--- src/rtl/pipeline_run_ctrl.sv ---
// Debug-unit run controller: streams program bytes into instruction memory, then gates the
// pipeline-latch enable for free-run or single-step. Optional watchdog: RUN_WATCHDOG_EN.
module pipeline_run_ctrl #(
    parameter int unsigned IMEM_DEPTH  = 64,
    parameter int unsigned CNT_W       = 32,
    parameter int unsigned WDOG_CYCLES = 4096
) (
    input  logic             i_clk,
    input  logic             i_rst,
    input  logic             i_cmd_valid,
    input  logic [1:0]       i_cmd,
    output logic             o_cmd_ready,
    input  logic             i_byte_valid,
    input  logic [7:0]       i_byte,
    input  logic             i_byte_last,
    input  logic             i_halt_wb,
    output logic             o_pipe_en,
    output logic             o_imem_we,
    output logic [31:0]      o_imem_addr,
    output logic [31:0]      o_imem_data,
    output logic             o_busy,
    output logic             o_halted,
    output logic             o_load_err,
    output logic             o_timeout,
    output logic [CNT_W-1:0] o_cycle_cnt
);

    localparam int unsigned IdxW = $clog2(IMEM_DEPTH + 1);

    localparam logic [1:0] CmdStop = 2'b00;
    localparam logic [1:0] CmdStep = 2'b01;
    localparam logic [1:0] CmdRun  = 2'b10;
    localparam logic [1:0] CmdLoad = 2'b11;

    typedef enum logic [2:0] {StIdle, StLoad, StRun, StStep, StHalted} state_t;

    state_t            state_q, state_d;
    logic [IdxW-1:0]   idx_q;
    logic [1:0]        bcnt_q;
    logic [23:0]       word_q;      // earlier bytes of the word in progress, right-aligned
    logic              load_done_q;
    logic              pipe_en_q;
    logic              busy_q;
    logic              halted_q;
    logic              we_q;
    logic [31:0]       addr_q;
    logic [31:0]       data_q;
    logic              load_err_q;
    logic [CNT_W-1:0]  cnt_q;

    logic              cmd_accept;
    logic              load_entry;
    logic              byte_take;
    logic              in_range;
    logic              word_full;
    logic [31:0]       shifted;
    logic [31:0]       aligned;
    logic [4:0]        pad_bits;
    logic              wdog_hit;

    assign o_cmd_ready = (state_q == StIdle) || (state_q == StHalted) || (state_q == StRun);
    assign cmd_accept  = i_cmd_valid && o_cmd_ready;

    assign byte_take = (state_q == StLoad) && i_byte_valid && !load_done_q;
    assign in_range  = idx_q < IdxW'(IMEM_DEPTH);
    assign word_full = (bcnt_q == 2'd3) || i_byte_last;
    assign shifted   = {word_q, i_byte};
    // A short final word is left-aligned: pad the unfilled low bytes with zero.
    assign pad_bits  = {2'd3 - bcnt_q, 3'b000};
    assign aligned   = shifted << pad_bits;

`ifdef RUN_WATCHDOG_EN
    localparam int unsigned WdW = $clog2(WDOG_CYCLES + 1);

    logic [WdW-1:0] wdog_q;
    logic           timeout_q;

    assign wdog_hit  = (state_q == StRun) && (wdog_q == WdW'(WDOG_CYCLES - 1));
    assign o_timeout = timeout_q;

    always_ff @(posedge i_clk or negedge i_rst) begin
        if (!i_rst) begin
            wdog_q    <= '0;
            timeout_q <= 1'b0;
        end else begin
            // Counts enabled RUN cycles; any non-RUN cycle clears it, so every RUN entry starts at 0.
            wdog_q <= (state_q == StRun) ? wdog_q + WdW'(1) : '0;
            if (load_entry) begin
                timeout_q <= 1'b0;
            end else if (wdog_hit && !i_halt_wb) begin
                timeout_q <= 1'b1;
            end
        end
    end
`else
    logic unused_wdog;

    assign unused_wdog = ^WDOG_CYCLES;
    assign wdog_hit    = 1'b0;
    assign o_timeout   = 1'b0;
`endif

    always_comb begin
        state_d = state_q;
        unique case (state_q)
            StIdle, StHalted: begin
                if (cmd_accept) begin
                    unique case (i_cmd)
                        CmdLoad: state_d = StLoad;
                        CmdRun:  if (state_q == StIdle) state_d = StRun;
                        CmdStep: if (state_q == StIdle) state_d = StStep;
                        default: state_d = state_q;
                    endcase
                end
            end
            StLoad: begin
                if (load_done_q) state_d = StIdle;
            end
            StRun: begin
                if (i_halt_wb || wdog_hit) begin
                    state_d = StHalted;
                end else if (cmd_accept && (i_cmd == CmdStop)) begin
                    state_d = StIdle;
                end
            end
            StStep: begin
                state_d = i_halt_wb ? StHalted : StIdle;
            end
            default: state_d = StIdle;
        endcase
    end

    assign load_entry = (state_d == StLoad) && (state_q != StLoad);

    always_ff @(posedge i_clk or negedge i_rst) begin
        if (!i_rst) begin
            state_q     <= StIdle;
            pipe_en_q   <= 1'b0;
            busy_q      <= 1'b0;
            halted_q    <= 1'b0;
            idx_q       <= '0;
            bcnt_q      <= '0;
            word_q      <= '0;
            load_done_q <= 1'b0;
            we_q        <= 1'b0;
            addr_q      <= '0;
            data_q      <= '0;
            load_err_q  <= 1'b0;
            cnt_q       <= '0;
        end else begin
            state_q   <= state_d;
            pipe_en_q <= (state_d == StRun) || (state_d == StStep);
            busy_q    <= (state_d == StLoad) || (state_d == StRun) || (state_d == StStep);
            halted_q  <= (state_d == StHalted);
            we_q      <= 1'b0;

            if (load_entry) begin
                idx_q       <= '0;
                bcnt_q      <= '0;
                word_q      <= '0;
                load_done_q <= 1'b0;
                load_err_q  <= 1'b0;
            end else if (byte_take) begin
                if (in_range) begin
                    if (word_full) begin
                        we_q   <= 1'b1;
                        addr_q <= 32'(idx_q) << 2;
                        data_q <= aligned;
                        idx_q  <= idx_q + IdxW'(1);
                        bcnt_q <= '0;
                        word_q <= '0;
                    end else begin
                        word_q <= shifted[23:0];
                        bcnt_q <= bcnt_q + 2'd1;
                    end
                end else begin
                    load_err_q <= 1'b1;
                end
                if (i_byte_last) load_done_q <= 1'b1;
            end

            if (load_entry) begin
                cnt_q <= '0;
            end else if (pipe_en_q && (cnt_q != '1)) begin
                cnt_q <= cnt_q + CNT_W'(1);
            end
        end
    end

    assign o_pipe_en   = pipe_en_q;
    assign o_busy      = busy_q;
    assign o_halted    = halted_q;
    assign o_imem_we   = we_q;
    assign o_imem_addr = addr_q;
    assign o_imem_data = data_q;
    assign o_load_err  = load_err_q;
    assign o_cycle_cnt = cnt_q;

endmodule

--- config.mk ---
export PLATFORM = ihp-sg13g2
export DESIGN_NAME = pipeline_run_ctrl
export DESIGN_NICKNAME = d
export VERILOG_FILES = /design/src/rtl/pipeline_run_ctrl.sv
export SDC_FILE = /design/constraint.sdc
export NUM_CORES = 1
export LEC_CHECK = 0
export ABC_AREA = 1
export BUFFER_PORTS_ARGS = -buffer_cell sg13g2_buf_2
export CORE_MARGIN = 17
export CORE_UTILIZATION = 46
export CTS_BUF_LIST = sg13g2_buf_8
export DETAILED_ROUTE_END_ITERATION = 7
export GPL_ROUTABILITY_DRIVEN = 0
export PLACE_DENSITY = 0.7
export SLEW_MARGIN = 10
export SYNTH_ARGS = -nofsm -noshare
export SYNTH_HDL_FRONTEND = slang
export SYNTH_SLANG_ARGS = --single-unit
--- constraint.sdc ---
create_clock -name i_clk -period 3.6 [get_ports i_clk]
set_clock_uncertainty 0.15 [all_clocks]
set_input_delay 0.72 -clock i_clk [delete_from_list [all_inputs] [get_ports i_clk]]
set_output_delay 0.72 -clock i_clk [all_outputs]
set_load 0.05 [all_outputs]
---- Yosys cells after proc, flatten, opt, wreduce, memory -nomap -nowiden ----
Cells that the tools add are included.
word-level totals
  flip-flop bits (word level) ............. 113
  bits of input ports ..................... 16
  output and inout port bits .............. 103
  word-level logic and storage cells ...... 94
operators by class
  add/subtract/negate cells ............... 4
  magnitude comparators ................... 1
  equal/unequal tests ..................... 15
  shift-type cells ........................ 1
  multiplexer cells ....................... 33
  bitwise operators ....................... 1
  reductions and logical operators ........ 26
operators by type and width
  cell                     number
  $mux W24                 4
  $mux W32                 2
  $add A32 B1 Y32 const B  1
  $ne A32 B32 Y1 const B   1
  $shl A32 B5 Y32          1
  $mux W7                  4
  $mux W3                  7
  $eq A3 B2 Y1 const B     4
  $pmux W3 S4              1
  $mux W1                  10
  $reduce_bool A2 Y1       5
  $pmux W3 S3              1
  $mux W2                  4
  $add A7 B1 Y7 const B    1
  $lt A7 B7 Y1 const B     1
  $eq A2 B2 Y1 const B     3
  $eq A3 B1 Y1 const B     2
  $eq A3 B3 Y1 const B     2
  $logic_and A1 B1 Y1      6
  $logic_or A1 B1 Y1       6
  $reduce_and A2 Y1        3
  $reduce_and A4 Y1        1
  $logic_not A3 Y1         1
  $ne A3 B1 Y1 const B     1
  9 further kinds          9

---- Depth between registers and ports, before layout ----
Gate-level depths: netlist of run 1.
  word-level depth ........................ 12
  gate-level depth with buffers ........... 18
  gate-level depth less buffers ........... 17

---- Worst setup path after synthesis of run 1 ----
Ideal clock, no wire load.
  kind .................................... register to register
  start ................................... register cnt_q[0], in the netlist o_cycle_cnt[0]
  end ..................................... register cnt_q[14], in the netlist o_cycle_cnt[14]
  setup time .............................. 0.120 ns
  arrival time ............................ 2.810 ns
  required time ........................... 3.330 ns
  setup slack ............................. 0.520 ns
  cell stages (with the launch flop) ...... 19
  path buffers ............................ 2
  clock period less this slack ............ 3.080 ns
  path through ............................ dfrbpq_1 -> nand2_2 -> nor3_2 -> nand4_1 -> nor3_2 -> nand4_1 -> nor3_2 -> nand4_1 -> nor3_2 -> nand4_1 -> nor3_2 -> nand4_1 -> nor3_2 -> nand3_1 -> buf_4 -> nand2_2 -> buf_8 -> nand3_1 -> nand2_1
on the way
  longest elaborated chain between the ends .. 3
  elaborated cells between the ends (all ways) .. 6
ends and longest elaborated chain
  element                                                   RTL line  text
  start: declaration                                        49        logic [CNT_W-1:0] cnt_q;
  start signal: assignment                                  185       cnt_q <= cnt_q + CNT_W'(1);
  $add A32 B1 Y32 / $ne A32 B32 Y1 (equally long branches)  185, 184
  $mux W32 / $logic_and A1 B1 Y1 (equally long branches)    184       end else if (pipe_en_q && (cnt_q != '1)) begin
  $mux W32 / $reduce_bool A2 Y1 (equally long branches)     n/a
Parallel ways exist; a longest one is shown, timed or not. The select of a mux whose other input is x is not followed.
A chain may end at the register's enable or synchronous reset.

---- Worst setup path after layout of run 1 ----
  start ................................... register cnt_q[1], in the netlist o_cycle_cnt[1]
  end ..................................... register cnt_q[7], in the netlist o_cycle_cnt[7]
Same word-level chain as after synthesis.

==> results of run 1 <==
## registers in the layout, indices dropped and copies added, names as in the netlist
register     count
o_imem_data     32
o_load_err       1
o_halted         1
state_q          2
o_imem_we        1
word_q          24
idx_q            7
o_cycle_cnt     32
o_busy           1
load_done_q      1
bcnt_q           2
o_imem_addr      7
## worst min-delay path by stage
| stage | start | to | slack [ps] | cells past startpoint |
|---|---|---|---|---|
| final | o_imem_addr[8]$_DFFE_PN0P_ | o_imem_addr[8]$_DFFE_PN0P_ | 120 | 1 |
| after global routing | o_imem_addr[8]$_DFFE_PN0P_ | o_imem_addr[8]$_DFFE_PN0P_ | 130 | 1 |
| after CTS | o_imem_addr[8]$_DFFE_PN0P_ | o_imem_addr[8]$_DFFE_PN0P_ | 130 | 1 |
| after detailed placement | o_imem_addr[8]$_DFFE_PN0P_ | o_imem_addr[8]$_DFFE_PN0P_ | 120 | 1 |
| after global placement | o_imem_addr[8]$_DFFE_PN0P_ | o_imem_addr[8]$_DFFE_PN0P_ | 120 | 1 |
| after floorplan | load_done_q$_DFFE_PN0P_ | load_done_q$_DFFE_PN0P_ | 120 | 2 |
## logic make-up (layout without fill, tap and decap cells)
logic type                after synthesis  count (layout)  share of synthesized area
DFF                                   111             111                     0.5599
other                                   1              26                  0.0007473
muxes                                   2               2                   0.003736
and+or+nand+nor                       259             259                     0.2246
xor gates and xnor gates                5               5                   0.007473
buffers and inverters                 126             242                    0.08743
AOI/OAI and AO/OA                     113             113                     0.1162
## stage by stage
stage          std cells  utilization  setup WS [ps]
5_1_grt              758       0.5484         -42.95
4_1_cts              754       0.5469          252.4
3_3_place_gp         736       0.5268          421.1
2_1_floorplan        642            -          519.8
3_5_place_dp         736       0.5268          282.1
6_report             758       0.5484          316.5
## where the power goes
group          internal [mW]  total, mW  switching (mW)
logic                  0.364       1.34           0.971
registers               2.18       2.35           0.170
clock network          0.345      0.635           0.289
## final cells by class
cell class	count	area [µm²]
inverter	70	381.0
clock inverter	1	5.443
timing repair buffer	154	1286
clock buffer	17	401.0
tie	26	188.7
fill	1135	9155
multi-input combinational	379	3418
sequential	111	5438
## synth_stat cells
| cell type | instances | area (µm²) |
|---|---|---|
| a21o_1 | 10 | 127.0 |
| a21oi_1 | 30 | 272.2 |
| a221oi_1 | 10 | 145.2 |
| a22oi_1 | 7 | 75.94 |
| and2_1 | 1 | 9.072 |
| and3_1 | 1 | 12.70 |
| buf_1 | 49 | 355.6 |
| buf_2 | 3 | 27.22 |
| buf_4 | 1 | 14.52 |
| buf_8 | 3 | 70.76 |
| dfrbpq_1 | 111 | 5438 |
| inv_1 | 70 | 381.0 |
| mux2_1 | 2 | 36.29 |
| nand2_1 | 94 | 682.2 |
| nand2_2 | 2 | 21.77 |
| nand2b_1 | 10 | 90.72 |
| nand3_1 | 53 | 480.8 |
| nand3b_1 | 1 | 12.70 |
| nand4_1 | 22 | 239.5 |
| nor2_1 | 53 | 384.7 |
| nor2b_1 | 2 | 18.14 |
| nor3_1 | 12 | 108.9 |
| nor3_2 | 6 | 97.98 |
| nor4_1 | 2 | 21.77 |
| o21ai_1 | 56 | 508.0 |
| tielo | 1 | 7.258 |
| xnor2_1 | 3 | 43.55 |
| xor2_1 | 2 | 29.03 |
## per-layer routing
metal	share of wire	wire length, µm	GRT usage	vias up
Metal3	0.43	8671	0.1283	141
Metal1	-	-	-	2377
Metal4	0.036	729	0.001122	0
Metal5	0	0	0	-
Metal2	0.53	10630	0.2154	2165
## worst reg2reg max path, stage by stage (launching register included)
cell and delay [ps]:
dfrbpq_1 220, nand2_2 90, nor3_2 160, nand4_1 170
nor3_2 180, nand4_1 150, buf_2 110, nor3_2 120
nand4_1 210, nor3_2 170, nand4_1 230, nor3_2 120
nand4_1 250, nor3_2 170, nand3_1 180, nand2_2 120
buf_1 190, nand3_1 120, nand2_1 50
## what timing repair did
item / 4_1_cts / 5_1_grt
setup endpoints to repair: 0 / 25
hold endpoints to repair: 0 / 0
setup buffers: 0 / 4
==> reports/metrics.yaml, run 1 <==
min_period_ps: 3283
synth_area_mm2: 0.009712
clk_pin_slew_ps: 30
whs_ps: 124.6
initial_core_util: 0.4791
htree_levels: 4
grt_usage: 0.08381
row_count: 37
grt_pass1_vias: 4727
fin_crit_sh: 0.9121
r2r_slack_ps: 320
syn-instance-count: 617
crit_path_end: "o_cycle_cnt[7]$_DFFE_PN0P_"
drc_errors: 0
final_cell_mix: "dfrbpq_1, nand2_1, buf_2"
cts_tree: "done"
numCtsBuffers: 17
ys_warn_count: 1
wl_per_cell_um: 26.43
relSlewSlack: 0.8297
die_h_um: 179.3
path_buf_inv: 2
setup_viol: 0
grt_pass1_wl_mm: 31.02
avgSynthCellArea_um2: 15.74
place_area_mm2: 0.01068
cts_resized: 0
rr_worst_depth: 18
fmax_ghz: 0.3046
fanout_violations: 1
overflow: 0
fp.dieW_um: 179.3
ys_types: 28
place_hpwl_mm: 15.71
p_leak_nw: 625.3
crit_path_frequent_cell: "nor3_2"
setup_tns_ps: 0
cp_slowest_cell: "nand4_1"
finalWirelength_mm: 20.03
grt_max_degree: 17
finalNetCount: 775
reg2reg_from: "o_cycle_cnt[1]$_DFFE_PN0P_"
core_area_mm2: 0.02027
portBuffers: 92
worst_slew_pin_slew_ps: 427.0
synth_seq_cells: 111
grt_antenna_before_repair: 0
drv_slew: 0
ys_seq_area_frac: 0.5599
timing.rr.end: "o_cycle_cnt[7]$_DFFE_PN0P_"
start_kind: "flop"
diodes: 0
cts.sinks: 111
holdBufCountCts: 0
worstPathArrival_ps: 3240
clk_latency_ps: 230
cts_root_buf: "buf_8"
critPathTopFamily: "simple AND/OR/NAND/NOR gates"
endpoint_kind: "flop"
routed-via-count: 4683
die_area_mm2: 0.03215
n_tap_cell: 0
path_max_fanout: 8
maxCapViolations: 0
dr.pass1.iters: 4
design_area_mm2: 0.01112
min_path_type: "reg2reg"
avgViaCountPerCell: 6.178
io_pins: 119
status: "finished, violations left"
violations: "fanout limit"
clockBufferDepth: 2
crit_start: "o_cycle_cnt[1]$_DFFE_PN0P_"
mostFrequentLayoutCell: "dfrbpq_1"
cp_cell_sequence: "nand2_2 -> nor3_2 -> nand4_1 -> nor3_2 -> nand4_1 -> buf_2 -> nor3_2 -> nand4_1 -> nor3_2 -> nand4_1 -> nor3_2 -> nand4_1 -> nor3_2 -> nand3_1 -> nand2_2 -> buf_1 -> nand3_1 -> nand2_1"
vdd_ir_drop_max_mv: 4.967
powerDensity_mw_per_mm2: 388.9
drive_gt1_frac: 0.1557
area_growth_pct: 14.48
p_total_mw: 4.324
worstSetupPathType: "reg2reg"
drtIter0Drc: 227
slowest_delay_ps: 250
crit_cells: 18
finalHoldViolCount: 0
required_ps: 3560
ant_nets: 0
Note: power is estimated with default switching activity, not from simulation.
==> run 2, diff against run 1 <==
- CORE_UTILIZATION: 46 -> 50
- PLACE_DENSITY: 0.7 -> 0.75
==> run 2 against run 1 <==
Compared with the run above:
- the run still ends with fanout limit unresolved
- global-route usage increased by 0.26 points
- via count decreased by 0.36%
- critical path depth unchanged
- cell area increased by 0.20%
- utilization increased by 4.2 points
- worst hold slack improved by 5.6 ps
- total power decreased by 0.48%
- clock power decreased by 0.9%
- setup slack got worse by 35 ps
- count of clock-buffer cells in the layout unchanged
==> reports/metrics.yaml, run 2 (synthesized netlist as in run 1, its figures left out) <==
p_clk_frac: 0.146  # about the same
min_period_ps: 3319  # +35.12 ps
ant_nets: 0  # unchanged
cts.sinks: 111  # unchanged
clk_latency_ps: 230  # about the same
cp_slowest_cell: "nand4_1"
endpoint_kind: "flop"
worstSetupPathType: "reg2reg"
row_count: 36  # -2.7%
mostFrequentLayoutCell: "dfrbpq_1"
finalHoldViolCount: 0  # unchanged
fp.dieW_um: 173.4  # -3.3%
p_sw_mw: 1.408  # -1.6%
core_area_mm2: 0.01888  # -6.9%
dr.pass1.iters: 5  # +1
initial_core_util: 0.5145  # +0.03546
clk_pin_slew_ps: 30  # about the same
area_growth_pct: 14.70
start_kind: "flop"
overflow: 0  # unchanged
combPwrFrac: 0.308  # about the same
final_cell_mix: "dfrbpq_1, nand2_1, buf_2"
grt_pass1_wl_mm: 30.75  # -0.86%
cts_setup_buffers: 0  # unchanged
required_ps: 3560  # about the same
place_hpwl_mm: 15.25  # -2.9%
cts_resized: 0  # unchanged
cts_root_buf: "buf_8"
n_tap_cell: 0  # unchanged
die_h_um: 173.4  # -3.3%
final_util: 0.5902  # +0.04174
cts_tree: "done"
drc_errors: 0  # unchanged
critPathTopFamily: "simple AND/OR/NAND/NOR gates"
p_seq_frac: 0.546  # +0.002
grt_antenna_before_repair: 0  # unchanged
maxCapViolations: 0  # unchanged
whs_ps: 130.3  # +5.625 ps
diodes: 0  # unchanged
wl_per_cell_um: 25.34  # -4.1%
intPower_mw: 2.895  # about the same
fin_cells: 760  # +0.26%
grt_usage: 0.08643  # +0.002619
setup_viol: 0  # unchanged
routed-via-count: 4666  # -0.36%
powerDensity_mw_per_mm2: 386.3  # -0.67%
place_area_mm2: 0.01071  # +0.22%
drtIter0Drc: 330  # +45%
finalWirelength_mm: 19.26  # -3.9%
status: "finished, violations left"
cp_cell_sequence: "nand2_2 -> nor3_2 -> nand4_1 -> nor3_2 -> nand4_1 -> nor3_2 -> nand4_1 -> nor3_2 -> nand4_1 -> nor3_2 -> nand4_1 -> nor3_2 -> nand3_1 -> buf_4 -> buf_2 -> buf_1 -> nand4_1 -> nand2_1"
violations: "fanout limit"
numCtsBuffers: 17  # unchanged
worst_slew_pin_slew_ps: 418.4  # -8.664 ps
clockBufferDepth: 2  # unchanged
relSlewSlack: 0.8331  # +0.003455
fmax_ghz: 0.3013  # -1.1%
p_leak_nw: 540.3  # -14%
vdd_ir_drop_max_mv: 6.766  # +36%
path_buf_inv: 3  # +1
swShare: 0.3272  # -0.003613
design_area_mm2: 0.01114  # +0.20%
fanout_violations: 1  # unchanged
place_inst: 739  # +0.41%
path_max_fanout: 8  # unchanged
fin_crit_sh: 0.9218  # +0.009755
slowest_delay_ps: 270  # +20 ps
min_path_type: "reg2reg"
drv_slew: 0  # unchanged
drive_gt1_frac: 0.1566  # +0.0009061
holdBufCountCts: 0  # unchanged
portBuffers: 92  # unchanged
fillCellCount: 1002  # -12%
grt_pass1_vias: 4725  # -0.042%
die_area_mm2: 0.03006  # -6.5%
avgViaCountPerCell: 6.139  # -0.63%
io_pins: 119  # unchanged
htree_levels: 4  # unchanged
finalNetCount: 777  # +0.26%
worstPathArrival_ps: 3280  # +40 ps
grt_max_degree: 17  # unchanged
-- run 2: cell type report --
cell class	count	area, µm²	share of cell area
Tie cell	26	188.7	0.01694
Multi-Input combinational cell	379	3418	0.3068
Clock buffer	17	401.0	0.03599
Inverter	70	381.0	0.03420
Clock inverter	1	5.443	0.0004886
Timing Repair Buffer	156	1308	0.1174
Sequential cell	111	5438	0.4881
-- run 2: power by group through the flow --
stage                     Combinational (mW)  Sequential [mW]  Clock (mW)
after floorplan                        0.502             2.77           0
after global placement                  1.31             2.36           0
after detailed placement                1.33             2.37           0
after CTS                               1.33             2.35       0.644
after global routing                    1.43             2.39       0.681
final                                   1.32             2.35       0.629
-- run 2: routing by layer --
layer | up-vias | wire length [µm] | global-route usage
Metal4 | 5 | 660 | 0.003296
Metal2 | 2153 | 10070 | 0.2161
Metal1 | 2384 | - | -
Metal3 | 124 | 8497 | 0.1363
Metal5 | - | 35 | 0
-- run 2: worst paths after layout --
| check | from | cells past startpoint | end | slack [ps] |
|---|---|---|---|---|
| max | o_cycle_cnt[0]$_DFFE_PN0P_ | 18 | o_cycle_cnt[5]$_DFFE_PN0P_ | 280 |
| min | o_imem_addr[8]$_DFFE_PN0P_ | 1 | o_imem_addr[8]$_DFFE_PN0P_ | 130 |
| max reg2reg | o_cycle_cnt[0]$_DFFE_PN0P_ | 18 | o_cycle_cnt[5]$_DFFE_PN0P_ | 280 |
| min reg2reg | o_imem_addr[8]$_DFFE_PN0P_ | 1 | o_imem_addr[8]$_DFFE_PN0P_ | 130 |
| max in group asynchronous | i_rst | 4 | o_imem_data[3]$_DFFE_PN0P_ | 1990 |
| min in group asynchronous | i_rst | 1 | idx_q[4]$_DFFE_PN0P_ | 550 |
-- run 2: metrics by stage --
step | worst slack [ps] | TNS [ps] | power (mW)
2_1_floorplan | 519.8 | 0 | 3.273
3_3_place_gp | 418.5 | 0 | 3.672
3_5_place_dp | 190.3 | 0 | 3.699
4_1_cts | 168.4 | 0 | 4.332
5_1_grt | -20.92 | -38.49 | 4.498
6_report | 281.4 | 0 | 4.304
==> run 3, diff against run 2 <==
- BUFFER_PORTS_ARGS: -buffer_cell sg13g2_buf_2 -> -buffer_cell sg13g2_buf_4
==> run 3 against run 2 <==
Compared with the run above:
- the flow still finishes with violations (fanout limit)
- non-clock buffer count grew 9
- sequential cell count did not move
- die area did not move
- clock power is essentially flat
- combinational power grew 11%
- largest cell class unchanged
- largest power group unchanged
- highest routed layer is now Metal4
==> reports/metrics.yaml, run 3 (synthesized netlist as in run 1, its figures left out) <==
ant_nets: 0  # unchanged
drive_gt1_frac: 0.1547  # -0.001833
final_cell_mix: "dfrbpq_1, nand2_1, buf_4"
finalWirelength_mm: 20.13  # +4.5%
fanout_violations: 1  # unchanged
worst_slew_pin_slew_ps: 421.9  # +3.542 ps
design_area_mm2: 0.01170  # +5.0%
drtIter0Drc: 330  # unchanged
area_growth_pct: 20.47
die_h_um: 173.4  # unchanged
n_tap_cell: 0  # unchanged
grt_pass1_wl_mm: 31.67  # +3.0%
wl_per_cell_um: 26.18  # +3.3%
multiInputGateArea_mm2: 0.003418  # unchanged
required_ps: 3560  # about the same
drv_slew: 0  # unchanged
mostFrequentLayoutCell: "dfrbpq_1"
overflow: 0  # unchanged
start_kind: "flop"
cp_slowest_cell: "nand4_1"
clk_pin_slew_ps: 30  # about the same
portBuffers: 92  # unchanged
place_hpwl_mm: 16.00  # +4.9%
cp_cell_sequence: "nand2_2 -> nor3_2 -> nand4_1 -> buf_2 -> nor3_2 -> nand4_1 -> nor3_2 -> nand4_1 -> nor3_2 -> nand4_1 -> nor3_2 -> nand4_1 -> nor3_2 -> nand3_1 -> buf_1 -> buf_1 -> buf_1 -> nand4_1 -> nand2_1"
seq_area_mm2: 0.005438  # unchanged
finalNetCount: 786  # +1.2%
path_max_fanout: 8  # unchanged
r2r_slack_ps: 220  # -60 ps
grt_antenna_before_repair: 0  # unchanged
worstPathArrival_ps: 3340  # +60 ps
status: "finished, violations left"
min_period_ps: 3377  # +58.54 ps
core_area_mm2: 0.01888  # unchanged
finalHoldViolCount: 0  # unchanged
clk_latency_ps: 230  # about the same
endpoint_kind: "flop"
numCtsBuffers: 17  # unchanged
whs_ps: 127.9  # -2.362 ps
io_pins: 119  # unchanged
fillCellCount: 976  # -2.6%
cts_root_buf: "buf_8"
diodes: 0  # unchanged
violations: "fanout limit"
initial_core_util: 0.5145  # unchanged
place_area_mm2: 0.01121  # +4.7%
grt_max_degree: 17  # unchanged
p_leak_nw: 519.2  # -3.9%
fmax_ghz: 0.2961  # -1.7%
dr.pass1.iters: 5  # unchanged
p_total_mw: 4.452  # +3.4%
avgViaCountPerCell: 6.130  # -0.15%
powerDensity_mw_per_mm2: 380.5  # -1.5%
fp.dieW_um: 173.4  # unchanged
cts_tree: "done"
fin_crit_sh: 0.9381  # +0.01626
place_ws_ps: 127.4  # -62.87 ps
worstSetupPathType: "reg2reg"
relSlewSlack: 0.8317  # -0.001413
drc_errors: 0  # unchanged
row_count: 36  # unchanged
slowest_delay_ps: 230  # -40 ps
min_path_type: "reg2reg"
setup_ws_ps: 222.9  # -58.54 ps
grt_pass1_vias: 4764  # +0.83%
cts.sinks: 111  # unchanged
grt_usage: 0.08978  # +0.003344
maxCapViolations: 0  # unchanged
htree_levels: 4  # unchanged
setup_viol: 0  # unchanged
clockBufferDepth: 2  # unchanged
routed-via-count: 4714  # +1.0%
die_area_mm2: 0.03006  # unchanged
vdd_ir_drop_max_mv: 3.334  # -51%
run 3: changes by cell type in the layout (fill, tap and decap cells not counted):
cell / previous run / this run
buf_4: 1 / 92
buf_2: 93 / 2
buf_1: 62 / 71
run 3: final timing paths:
path | startpoint | depth (start not counted) | end
worst max-delay path | o_cycle_cnt[0]$_DFFE_PN0P_ | 19 | o_cycle_cnt[5]$_DFFE_PN0P_
worst min-delay path | o_imem_addr[8]$_DFFE_PN0P_ | 1 | o_imem_addr[8]$_DFFE_PN0P_
worst max register to register | o_cycle_cnt[0]$_DFFE_PN0P_ | 19 | o_cycle_cnt[5]$_DFFE_PN0P_
worst min register to register | o_imem_addr[8]$_DFFE_PN0P_ | 1 | o_imem_addr[8]$_DFFE_PN0P_
max in group asynchronous | i_rst | 5 | o_cycle_cnt[22]$_DFFE_PN0P_
min in group asynchronous | i_rst | 1 | o_imem_data[24]$_DFFE_PN0P_
run 3: final cells by class:
| cell class | count | area share |
|---|---|---|
| repair buffers | 165 | 0.1597 |
| flip-flops and latches | 111 | 0.4647 |
| multi-input cells | 379 | 0.2921 |
| inverters | 70 | 0.03256 |
| clock inverters | 1 | 0.0004652 |
| clock buffers | 17 | 0.03427 |
| tie cells | 26 | 0.01613 |
run 3: metal layers:
metal   vias up  GRT usage  routed length [µm]  part of all wire
Metal1     2398          -                   -                 -
Metal2     2182     0.2336               10690              0.53
Metal3      134     0.1372                8794              0.44
Metal4        0          0                 642             0.032
Metal5        -          0                   0                 0
run 3: worst max-delay path: cells and delay by family, from the launching register on:
kind	cells	cell delay, ps
buf+inv	4	610
simple gates	15	2290
flops	1	220
run 3: timing repair:
action                                  in CTS  in global routing
setup buffers                                0                 11
gates resized for setup                      0                  0
hold buffers                                 0                  0
endpoints found under the setup margin       0                 30
run 3: metrics by stage:
stage / util / TNS, ps / std cells
floorplan: - / 0 / 642
global placement: 0.5940 / 0 / 740
detailed placement: 0.5940 / 0 / 740
CTS: 0.6155 / 0 / 758
global route: 0.6199 / -3.734 / 769
finish: 0.6199 / 0 / 769
run 3: power by group:
group | total [mW] | switching [mW] | internal (mW)
logic | 1.46 | 0.975 | 0.486
clock network | 0.627 | 0.281 | 0.345
registers | 2.36 | 0.180 | 2.18
total | 4.45 | 1.44 | 3.02
